## src/rtl/instr_encoder.sv

```systemverilog
// instr_encoder
//   Program-load side of the control path. Accepts decoded instruction
//   fields over a valid/ready stream, packs them into 32-bit MIPS words and
//   writes them sequentially into instruction memory starting at word 0.
//
// Parameters
//   ADDR_W  instruction-memory word-address width
//   DEPTH   number of words writable before the session is full (1..2**ADDR_W)
//
// Ports
//   clk, reset                 clock, synchronous active-high reset
//   start / finish             open a load session / close it
//   in_valid / in_ready        field stream handshake (ready while RUN)
//   in_op .. in_target         decoded instruction fields
//   mem_we/mem_addr/mem_wdata  registered one-cycle memory write
//   count                      words written this session
//   full                       DEPTH words written, stream stalled
//   err_illegal                sticky: an undefined opcode was accepted
module instr_encoder #(
  parameter int ADDR_W = 8,
  parameter int DEPTH  = 256
) (
  input  logic              clk,
  input  logic              reset,
  input  logic              start,
  input  logic              finish,
  input  logic              in_valid,
  output logic              in_ready,
  input  logic [3:0]        in_op,
  input  logic [4:0]        in_rs,
  input  logic [4:0]        in_rt,
  input  logic [4:0]        in_rd,
  input  logic [4:0]        in_shamt,
  input  logic [5:0]        in_funct,
  input  logic [15:0]       in_imm,
  input  logic [25:0]       in_target,
  output logic              mem_we,
  output logic [ADDR_W-1:0] mem_addr,
  output logic [31:0]       mem_wdata,
  output logic [ADDR_W:0]   count,
  output logic              full,
  output logic              err_illegal
);

  typedef enum logic [1:0] {
    IDLE = 2'd0,
    RUN  = 2'd1,
    FULL = 2'd2
  } state_t;

  localparam logic [ADDR_W-1:0] LAST_ADDR = ADDR_W'(DEPTH - 1);

  state_t              state_reg, state_next;
  logic [ADDR_W-1:0]   ptr_reg;
  logic [ADDR_W:0]     count_reg;
  logic                mem_we_reg;
  logic [ADDR_W-1:0]   mem_addr_reg;
  logic [31:0]         mem_wdata_reg;
  logic                err_reg;

  logic [31:0]         enc_word;
  logic                enc_legal;
  logic [5:0]          i_opc;
  logic                take;
  logic                start_ok;

  // A transfer is only possible in RUN; start only matters outside RUN,
  // so the two can never act on the same edge.
  assign take     = in_valid && (state_reg == RUN);
  assign start_ok = start && (state_reg != RUN);

  // ---------------- instruction packing ----------------
  always_comb begin
    enc_word  = 32'd0;
    enc_legal = 1'b1;
    i_opc     = 6'b000000;
    case (in_op)
      4'd1:  i_opc = 6'b100011;  // LW
      4'd2:  i_opc = 6'b101011;  // SW
      4'd3:  i_opc = 6'b000100;  // BEQ
      4'd4:  i_opc = 6'b000101;  // BNE
      4'd7:  i_opc = 6'b001000;  // ADDI
      4'd8:  i_opc = 6'b001100;  // ANDI
      4'd9:  i_opc = 6'b001101;  // ORI
      4'd10: i_opc = 6'b001110;  // XORI
      4'd11: i_opc = 6'b001010;  // SLTI
      4'd12: i_opc = 6'b001011;  // SLTIU
      default: i_opc = 6'b000000;
    endcase
    case (in_op)
      4'd0:  enc_word = {6'b000000, in_rs, in_rt, in_rd, in_shamt, in_funct};
      4'd5:  enc_word = {6'b000010, in_target};
      4'd6:  enc_word = {6'b000011, in_target};
      // LUI has no source register; rs is forced to zero
      4'd13: enc_word = {6'b001111, 5'd0, in_rt, in_imm};
      4'd14, 4'd15: enc_legal = 1'b0;
      default: enc_word = {i_opc, in_rs, in_rt, in_imm};
    endcase
  end

  // ---------------- FSM: state register ----------------
  always_ff @(posedge clk) begin
    if (reset) begin
      state_reg <= IDLE;
    end else begin
      state_reg <= state_next;
    end
  end

  // ---------------- FSM: next state ----------------
  always_comb begin
    state_next = state_reg;
    case (state_reg)
      IDLE: if (start) state_next = RUN;
      RUN: begin
        // finish wins over reaching the last address; the word is still written
        if (finish) begin
          state_next = IDLE;
        end else if (take && enc_legal && (ptr_reg == LAST_ADDR)) begin
          state_next = FULL;
        end
      end
      FULL: if (start) state_next = RUN;
      default: state_next = IDLE;
    endcase
  end

  // ---------------- FSM: outputs ----------------
  always_comb begin
    in_ready = (state_reg == RUN);
    full     = (state_reg == FULL);
  end

  // ---------------- write datapath ----------------
  always_ff @(posedge clk) begin
    if (reset) begin
      ptr_reg       <= '0;
      count_reg     <= '0;
      mem_we_reg    <= 1'b0;
      mem_addr_reg  <= '0;
      mem_wdata_reg <= 32'd0;
      err_reg       <= 1'b0;
    end else begin
      mem_we_reg <= 1'b0;
      if (start_ok) begin
        ptr_reg   <= '0;
        count_reg <= '0;
        err_reg   <= 1'b0;
      end else if (take) begin
        if (enc_legal) begin
          mem_we_reg    <= 1'b1;
          mem_addr_reg  <= ptr_reg;
          mem_wdata_reg <= enc_word;
          count_reg     <= count_reg + (ADDR_W+1)'(1);
          // pointer parks on the last address instead of wrapping
          if (ptr_reg != LAST_ADDR) begin
            ptr_reg <= ptr_reg + ADDR_W'(1);
          end
        end else begin
          err_reg <= 1'b1;
        end
      end
    end
  end

  assign mem_we      = mem_we_reg;
  assign mem_addr    = mem_addr_reg;
  assign mem_wdata   = mem_wdata_reg;
  assign count       = count_reg;
  assign err_illegal = err_reg;

endmodule

```

## config.mk

```make
export PLATFORM = ihp-sg13g2
export DESIGN_NAME = instr_encoder
export DESIGN_NICKNAME = d
export VERILOG_FILES = /design/src/rtl/instr_encoder.sv
export SDC_FILE = /design/constraint.sdc
export NUM_CORES = 1
export LEC_CHECK = 0
export ABC_CLOCK_PERIOD_IN_PS = 1100
export BUFFER_PORTS_ARGS = -buffer_cell sg13g2_buf_2
export CAP_MARGIN = 20
export CORE_MARGIN = 25
export CORE_UTILIZATION = 51
export DETAILED_ROUTE_END_ITERATION = 6
export HOLD_SLACK_MARGIN = 0.02
export PLACE_DENSITY_LB_ADDON = 0.3
export REMOVE_ABC_BUFFERS = 1
export SLEW_MARGIN = 20
export SYNTH_ARGS = -nofsm -noshare
export SYNTH_HDL_FRONTEND = slang
export SYNTH_SLANG_ARGS = --single-unit
```

## constraint.sdc

```tcl
create_clock -name clk -period 1.1 [get_ports clk]
set_input_delay 0.165 -clock clk [delete_from_list [all_inputs] [get_ports clk]]
set_output_delay 0.165 -clock clk [all_outputs]
set_load 0.01 [all_outputs]
```

## Word-level counts from Yosys, hierarchy flattened

Memory sizes are Yosys's and may differ from the RTL's.
Index checks and enable logic that the tools add are counted.

- Output and inout port bits: 53
- Memories kept: 1
- Word-level logic and storage cells: 46
- Input bits: 77
- Bits in read-only memories: 80
- Register bits: 61

- Bitwise gates (word level): 3
- Mux-type cells: 6
- $add $sub $neg: 2
- Reduce and logical (&&, ||, !) cells: 15
- Eq/ne operators: 12

Memory list:

| name | words | width | read ports | clocked after memory_dff | write ports | RTL line | text |
|---|---|---|---|---|---|---|---|
| (no name shown) | 16 | 5 | 1 | 0 | 0 | 77 | `case (in_op)` |

Operators by type and width:

| cell | number |
|---|---|
| $pmux 32 s4 | 1 |
| $eq 4x4->1 const B | 3 |
| $add 9x1->9 const B | 1 |
| $add 8x1->8 const B | 1 |
| $eq 4x3->1 const B | 2 |
| $eq 8x8->1 const B | 1 |
| $ne 8x8->1 const B | 1 |
| $mux 2 | 3 |
| $reduce_and 2->1 | 3 |
| $reduce_and 3->1 | 2 |
| $reduce_or 2->1 | 3 |
| $logic_and 1x1->1 | 4 |
| $logic_not 4->1 | 1 |
| $ne 2x1->1 const B | 2 |
| $pmux 2 s2 | 1 |
| $ne 3x2->1 const B | 1 |
| $not 1->1 | 3 |
| $reduce_or 3->1 | 1 |
| $eq 2x1->1 const B | 1 |
| $eq 2x2->1 const B | 1 |
| $logic_not 2->1 | 1 |
| $mux 1 | 1 |

## Logic depth before layout (Yosys ltp)

Gate-level depths: netlist of run 1.

- Word-level depth: 8
- Gate-level depth with buffers: 7
- Gate-level depth less buffers: 4

## Least setup slack after synthesis of run 1

No wires, ideal clock.

- Kind: reg2reg
- Start point: register state_reg[0]
- End point: register ptr_reg[6]
- Cell stages (with the launch flop): 6
- Data required time: 0.980 ns
- Path buffers: 1
- Library setup time: 0.120 ns
- Data arrival time: 0.875 ns
- Path slack: 0.105 ns
- Cells stage by stage: dfrbpq_1 > nand3b_1 > buf_4 > nor4_2 > and4_1 > nor3_1

- Longest elaborated chain between the ends: 3
- Elaborated cells on any way between the ends: 6

RTL lines:

| item | RTL line | text |
|---|---|---|
| start: declaration | 53 | `state_t state_reg, state_next;` |
| start signal: assignment | 106 | `state_reg <= state_next;` |
| $eq 2x1->1 / $ne 2x1->1 (equally long branches) | 69, 70 |  |
| $logic_and 1x1->1 (on tied branches) | 69, 70 |  |
| $reduce_and 3->1 (no line) / $reduce_or 2->1 (equally long branches) | -- |  |
| end signal: assignment | 157 | `ptr_reg <= ptr_reg + ADDR_W'(1);` |
| end: declaration | 54 | `logic [ADDR_W-1:0] ptr_reg;` |

Parallel ways exist; a longest one is shown, timed or not.
A chain may end at the register's enable or synchronous reset.

## Worst setup path in the final report of run 1

- Start point: register state_reg[1]
- End point: register count_reg[6], in the netlist count[6]

- Longest elaborated chain between the ends: 3
- Elaborated cells on any way between the ends: 6

RTL lines:

| item | RTL line | text |
|---|---|---|
| $eq 2x1->1 / $ne 2x1->1 (equally long branches) | 69, 70 |  |
| $logic_and 1x1->1 (on tied branches) | 69, 70 |  |
| $reduce_and 2->1 (no line) / $reduce_or 2->1 (equally long branches) | -- |  |
| end signal: assignment | 154 | `count_reg <= count_reg + (ADDR_W+1)'(1);` |
| end: declaration | 55 | `logic [ADDR_W:0] count_reg;` |

Parallel ways exist; a longest one is shown, timed or not.

==> run summary, run 1 <==
Startpoint types: flop
Fin. Hold Viols: 0
Top-area cell type share of the netlist area: 50.2%
Maximum buffer depth of the clock tree: 2
Total die area: 24700 µm²
Drt pass-1 iters: 4
Most frequent cells after synthesis: a21oi_1 (64), dfrbpq_1 (60), o21ai_1 (53)
Port buffer count: 128
1st-iter DRT viols: 326
Storage cell area: 2940 µm²
Final setup fails: 7
Violated checks: max-fanout violations, negative setup slack
Buf/Inv on CP: 1
#FFs+latches synth: 60
Post-layout util: 78.8%
Predominant post-synthesis flop cell: dfrbpq_1
CTS Root Cell: buf_4
Gpl congestion: 0.630
Area of the multi-input gates: 2510 µm²
Layout cell share with drive strength beyond 1: 29.7%
Initial antenna violation count: 0
Slew Limit Headroom: 90.0%
Die Height: 157 µm
N_diodes: 0
Final WS setup: -0.0377 ns
Overall routed net length: 17.3 mm
FP Rows: 27
Worst EP required: 1.31 ns
ANT nets after route: 0
First-pass GRT wire length: 24.5 mm
DRC: 0
Crit. End Element: flop
Synth area leaders: dfrbpq_1 (50%), a21oi_1 (9.9%), o21ai_1 (8.2%)
Area leader, netlist: dfrbpq_1
Total GRT Usage: 9.16%
Final-layout fill cell count: 434
Register area share after synthesis: 50.2%
TritonCTS clock tree: done
Max-fanout violation count: 1
Critical Path Slowest Stage Cell: or2_2
Wl on Metal2: 9.18 mm
Maxcap violations: 0
WL Metal4: 930 µm
CP Max Fanout: 7
DP HPWL: 13.1 mm
Core box area: 10900 µm²
Yosys cell types: 32
Tap Count: 0
Initial Util: 53.9%
Status: finished with violations
Layout Nets: 702
RSZ-0062 raised after global routing: yes
Highest Signal Layer: Metal5
Metal3 wire length: 7.16 mm
Clock-pin transition on the worst setup and hold timing paths: 0.03 ns
Final non-filler cell area: 8570 µm²
Die Width: 157 µm
Via Count: 3656
CP arrival: 1.35 ns
Post-Syn Area per Cell: 16.5 µm²
Fin. max-slew vios: 0
Max frequency: 879 MHz
Minimum clock period: 1.14 ns
Lkg Pwr: 212 nW
IO Count: 130
Family with the most delay on the worst path: simple AND/OR/NAND/NOR gates
Final period util: 103%
Max Clock Skew: 0.00598 ns
Worst-margin pin slew: 0.251 ns
Grt total ovfl: 0
Syn. warnings: 1
CP Cell Sequence: nand3b_1, or2_2, buf_8, nor4_2, mux2_1
H-Tree Depth: 4
CTS sink count: 60
Total CTS buffers: 17
Routed WL per cell: 27.6 µm
Largest net degree at the start of global routing: 17
Vias in the first global route: 3414
Mapped Cells: 356
Most frequent cell after synthesis: a21oi_1
Placement Cell Area: 7630 µm²
Max reg flops: 31
Vias/cell: 5.83
Area grow syn2layout: 46.2%
Mapped cell area: 5860 µm²
Worst Hold Class: primary input to flop
PD cells: 622 nW/µm²
Clock Latency Late Sink: 0.33 ns
Classification of the worst setup path: flop to flop
Max VDD drop: 9080 µV
Crit path largest cell delay: 0.25 ns
==> worst register-to-register path: stages (launching register included) <==
cell and delay, ns:
dfrbpq_2 0.18, nand3b_1 0.18, or2_2 0.25, buf_8 0.10, nor4_2 0.11, mux2_1 0.19
==> where the power goes <==
group | total, mW | switching (mW) | internal [mW]
clock network | 1.73 | 0.621 | 1.10
registers | 3.06 | 0.0235 | 3.03
logic | 0.542 | 0.289 | 0.254
==> worst paths after layout <==
check	end	slack (ns)	from	depth (start not counted)
min reg2reg	err_illegal	0.29	err_illegal	2
min	mem_wdata[25]	0.05	in_rs[4]	3
max	count[6]	-0.04	state_reg[1]	5
max reg2reg	count[6]	-0.04	state_reg[1]	5
==> layout make-up <==
class | count | area share [%]
Clock buffer | 17 | 4.58
Clock inverter | 4 | 0.254
Inverter | 17 | 1.08
Multi-Input combinational cell | 247 | 29.3
Sequential cell | 60 | 34.3
Tie cell | 61 | 5.17
Timing Repair Buffer | 221 | 25.3
==> layer usage <==
metal,vias up,track usage [%]
Metal5,-,0
Metal2,1677,24.9
Metal4,2,0.225
Metal1,1799,-
Metal3,178,12.9
==> cell families (layout without fill, tap and decap cells) <==
family	count (synthesis)	after routing	synth area share, %
other	2	61	0.248
buffers and inverters	47	259	7.37
xor gates and xnor gates	10	10	2.48
and+or+nand+nor	93	93	14.4
muxes	9	9	2.79
AOI/OAI and AO/OA	135	135	22.5
DFF	60	60	50.2
==> cell usage in the layout, fill, tap and decap left out, types with 2 or more instances in the layout <==
cell type,instances
nor3_2,3
nor2b_1,2
nand4_1,5
nand2b_1,5
mux2_1,9
nor4_2,2
xor2_1,3
dfrbpq_1,59
inv_1,21
o21ai_1,53
nor4_1,4
nand3b_1,2
and3_1,3
buf_2,142
a21oi_1,63
nand2_1,23
and2_1,9
nand3_1,7
nor2_1,18
buf_4,10
buf_8,22
a221oi_1,17
buf_1,48
tiehi,60
xnor2_1,7
dlygate4sd3_1,16
nor3_1,4
==> per-stage QoR <==
stage | hold WS, ns | setup TNS, ns | total power, mW | worst slack [ns] | cells
after CTS | 0.0203 | -0.0232 | 5.30 | -0.0181 | 616
final | 0.0471 | -0.135 | 5.32 | -0.0377 | 627
after floorplan | 0.218 | -36.45 | 3.26 | -1.08 | 385
after global routing | 0.0202 | -1.48 | 5.49 | -0.0973 | 627
after detailed placement | 0.285 | -0.255 | 3.54 | -0.0451 | 576
after global placement | 0.284 | 0 | 3.52 | 0.0159 | 576
==> what timing repair did <==
action                     CTS  global route
pin swaps                    3            12
setup buffers                4            11
setup endpoints to repair   11            49
hold buffers                15             1
hold endpoints to repair    15             1
gates resized for setup      4            21
Power figures use the tool's default switching activity.
==> inputs of run 2 (changes only) <==
CTS_BUF_LIST = sg13g2_buf_4 sg13g2_buf_8 sg13g2_buf_16   (was default)
RECOVER_POWER = 50   (was default)
==> run summary, run 2 (same netlist as run 1, synthesis figures left out) <==
Routed WL per cell: 42.3 µm
Fin. Hold Viols: 0
Commonest non-fill, non-tap cell in the layout: buf_2
Layout Nets: 755
P_sw: 1.41 mW
Initial antenna violation count: 0
Clock Latency Late Sink: 0.47 ns
Sequential power share: 43.5%
Area grow syn2layout: 69.1%
Post-layout util: 91.1%
Post-Layout Cell Count: 680
Status: finished with violations
CTS Root Cell: buf_4
FP Rows: 27
H-Tree Depth: 4
Minimum clock period: 1.30 ns
Vias/cell: 7.20
Grt total ovfl: 0
Die Height: 157 µm
Internal: 5.63 mW
Maxcap violations: 0
Gpl congestion: 0.630
Crit. End Element: flop
Max frequency: 767 MHz
FF-to-FF path depth: 6
Total CTS buffers: 17
TritonCTS clock tree: done
Metal3 usage: 17.8%
CTS sink count: 60
Lkg Pwr: 178 nW
N_diodes: 0
Vias in the first global route: 4236
Total die area: 24700 µm²
Max Clock Skew: 0.0115 ns
Core box area: 10900 µm²
Top Usage Layer GRT: Metal2
Final setup fails: 50
DRC: 0
Initial Util: 53.9%
Clock-pin transition on the worst setup and hold timing paths: 0.04 ns
Final WS setup: -0.204 ns
PD cells: 710 nW/µm²
Overall routed net length: 28.8 mm
DP HPWL: 13.1 mm
Sw Share: 20.0%
Startpoint types: flop
Most frequent cells in the layout: buf_2 (122), dlygate4sd3_1 (71), buf_1 (65)
Tap Count: 0
Clock share of power: 45.2%
CP Max Fanout: 6
Total GRT Usage: 12.8%
Worst EP required: 1.43 ns
Slew Limit Headroom: 86.8%
Port buffer count: 128
Drt pass-1 iters: 5
WHS Path Cells: 4
RSZ-0062 raised after global routing: yes
1st-iter DRT viols: 890
Max VDD drop: 6010 µV
DP Cell Count: 576
Final period util: 119%
Fin. max-slew vios: 0
Setup crit start: state_reg[1]
Final hold slack: 0.160 ns
Largest net degree at the start of global routing: 17
Violated checks: max-fanout violations, negative setup slack
Classification of the worst setup path: flop to flop
Die Width: 157 µm
ANT nets after route: 0
Layout cell share with drive strength beyond 1: 26.3%
Hold path start: in_op[1]
Worst Hold Class: primary input to flop
CP arrival: 1.63 ns
IO Count: 130
GR Layer Usage Metal4: 2.77%
GRT Metal2 Usage: 32.6%
RR Startpoint: state_reg[1]
Dpl ws: -0.0451 ns
Via Count: 4893
Max reg flops: 31
Maximum buffer depth of the clock tree: 2
Gate power share: 11.3%
Worst-margin pin slew: 0.332 ns
Max-fanout violation count: 1
Total power: 7.04 mW
First-pass GRT wire length: 33.5 mm
==> run 2: power by group through the flow <==
stage / sequential, mW / combinational (mW) / clock, mW
after CTS: 3.05 / 0.627 / 3.06
final: 3.06 / 0.796 / 3.18
after floorplan: 3.09 / 0.172 / 0
after global placement: 3.08 / 0.439 / 0
after detailed placement: 3.08 / 0.455 / 0
after global routing: 3.06 / 0.823 / 3.27
==> run 2: final cells by class <==
type	count	area, µm²
clock inverters	4	21.8
clock buffers	17	740
repair buffers	274	3100
fillers	255	967
multi-input cells	247	2570
flip-flops and latches	60	2940
inverters	17	92.5
tie cells	61	443
==> run 2: stage by stage <==
stage	area, µm²	setup TNS (ns)
final	9910	-3.53
after global routing	9910	-5.60
after CTS	9610	-0.0153
after detailed placement	7630	-0.255
after global placement	7630	0
after floorplan	5950	-36.45
==> run 2: critical path: stages, from the launching register on <==
cell      delay, ns
dfrbpq_2       0.19
nand3b_1       0.17
or2_2          0.25
buf_1          0.11
buf_2          0.11
a221oi_1       0.17
a21oi_1        0.16
==> run 2: what timing repair did <==
action	4_1_cts	5_1_grt
hold endpoints to repair	31	0
setup buffers	6	8
hold buffers	71	0
setup endpoints to repair	21	50
resized for setup	6	45
pin swaps	3	17
==> run 2: path summary, 6_finish.rpt <==
| check | endpoint | slack [ns] |
|---|---|---|
| hold / removal | mem_wdata[29] | 0.16 |
| setup reg to reg | mem_wdata[7] | -0.20 |
| hold reg to reg | mem_addr[1] | 0.31 |
| setup / recovery | mem_wdata[7] | -0.20 |
==> run 2: routing by layer <==
metal,share of wire (%),up-vias,routed length (µm)
Metal1,-,1899,-
Metal2,42,2314,12000
Metal3,38,636,11100
Metal4,19,44,5430
Metal5,0.86,-,248
==> inputs of run 3 (changes only) <==
CORE_ASPECT_RATIO = 2   (was default)
==> run summary, run 3 (same netlist as run 1, synthesis figures left out) <==
Crit path top cell by count: buf_4
Worst-margin pin slew: 0.226 ns
DP HPWL: 13.0 mm
Buf/Inv on CP: 2
ANT nets after route: 0
Fin. max-slew vios: 0
Violated checks: max-fanout violations
R2r setup slk: 0.003 ns
Slew Limit Headroom: 91.0%
Die Width: 126 µm
Crit path largest cell delay: 0.18 ns
Vias in the first global route: 3311
Classification of the worst setup path: flop to flop
Lkg Pwr: 225 nW
PD cells: 763 nW/µm²
Max frequency: 911 MHz
1st-iter DRT viols: 297
Via Count: 3393
Placement Cell Area: 7660 µm²
CP Cell Sequence: nand3b_1, buf_4, or2_2, buf_4, a221oi_1, a21oi_1
Critical Path Slowest Stage Cell: dfrbpq_2
Crit path capture: mem_wdata[7]
Vias/cell: 5.65
Max-fanout violation count: 1
Post-layout util: 77.0%
CP Max Fanout: 8
CP arrival: 1.26 ns
Area grow syn2layout: 45.9%
Clock-pin transition on the worst setup and hold timing paths: 0.03 ns
Drt pass-1 iters: 4
Core box area: 11100 µm²
Layout Nets: 676
Dpl ws: -0.0574 ns
Max VDD drop: 19300 µV
First-pass GRT wire length: 23.8 mm
Layout cell share with drive strength beyond 1: 23.1%
Minimum clock period: 1.10 ns
Die Height: 202 µm
Final non-filler cell area: 8550 µm²
Area of the multi-input gates: 2510 µm²
CP Depth: 6
Max reg flops: 31
Grt total ovfl: 0
Routed WL per cell: 26.7 µm
FF-to-FF path depth: 6
Family with the most delay on the worst path: simple AND/OR/NAND/NOR gates
Reg2reg end: mem_wdata[7]
Initial antenna violation count: 0
Tap Count: 0
DRC: 0
Maximum buffer depth of the clock tree: 2
Port buffer count: 128
Final setup fails: 0
Commonest non-fill, non-tap cell in the layout: buf_2
Maxcap violations: 0
Initial Util: 52.8%
Fin. Hold Viols: 0
Gpl congestion: 0.613
H-Tree Depth: 4
RR Startpoint: state_reg[1]
Final period util: 99.7%
Final-layout fill cell count: 483
CTS sink count: 60
Overall routed net length: 16.0 mm
Clock Latency Late Sink: 0.30 ns
Setup crit start: state_reg[1]
Startpoint types: flop
Worst EP required: 1.26 ns
Total GRT Usage: 8.70%
TritonCTS clock tree: done
RSZ-0062 raised after global routing: yes
Largest net degree at the start of global routing: 17
Most frequent cells in the layout: buf_2 (93), buf_1 (85), a21oi_1 (63)
FP Rows: 39
Max Clock Skew: 0.0103 ns
Total CTS buffers: 17
N_diodes: 0
Final WS setup: 0.00281 ns
Status: finished with violations
IO Count: 130
Crit. End Element: flop
CTS Root Cell: buf_8
Worst Hold Class: primary input to flop
Storage cell area: 2940 µm²
Total die area: 25400 µm²
## run 3: cell types whose count changed in the layout (fill, tap and decap cells not counted), sizes merged
| cell | delta |
|---|---|
| buf | -9 |
| dlygate4sd3 | -70 |
## run 3: where the power goes
group / internal, mW / switching (mW) / total (mW)
Sequential: 3.04 / 0.0198 / 3.06
Combinational: 0.216 / 0.272 / 0.488
Clock: 2.18 / 0.803 / 2.98
## run 3: timing repair
| item | in CTS | in global routing |
|---|---|---|
| resized for setup | 0 | 23 |
| pin swaps | 2 | 9 |
| setup endpoints to repair | 37 | 52 |
| setup buffers | 1 | 6 |
| hold endpoints to repair | 1 | 0 |
| hold buffers | 1 | 0 |
## run 3: final cells by class
type / instances / share of cell area (%)
clock buffers: 17 / 8.76
clock inverters: 4 / 0.255
inverters: 17 / 1.08
multi-input cells: 247 / 29.3
flip-flops and latches: 60 / 34.4
tie cells: 61 / 5.18
repair buffers: 195 / 21.0
## run 3: worst min-delay path by stage
stage / end / from / slack, ns / cells after the start
after global placement: err_illegal / err_illegal / 0.28 / 2
after global routing: mem_wdata[23] / in_rs[2] / 0.04 / 3
after CTS: mem_wdata[22] / in_rs[1] / 0.02 / 3
after detailed placement: err_illegal / err_illegal / 0.29 / 2
final: mem_wdata[22] / in_rs[1] / 0.05 / 3
after floorplan: mem_addr[0] / reset / 0.22 / 1
## run 3: worst min-delay path: stages
cell and delay, ns:
buf_2 0.06, o21ai_1 0.04, a21oi_1 0.05
## run 3: layer usage
layer	vias to the layer above	GRT usage, %	share of wire [%]	routed length [µm]
Metal4	0	0.430	4.8	776
Metal1	1741	-	-	-
Metal5	-	0	0	0
Metal2	1536	23.5	55	8780
Metal3	116	12.1	40	6460
## run 3: through the flow
stage	cells	setup TNS (ns)	power [mW]	hold slack (ns)
floorplan	385	-36.45	3.26	0.218
global placement	573	0	3.53	0.282
detailed placement	573	-0.656	3.54	0.288
CTS	596	0	6.55	0.0225
global route	601	-0.329	6.71	0.0364
finish	601	0	6.53	0.0476
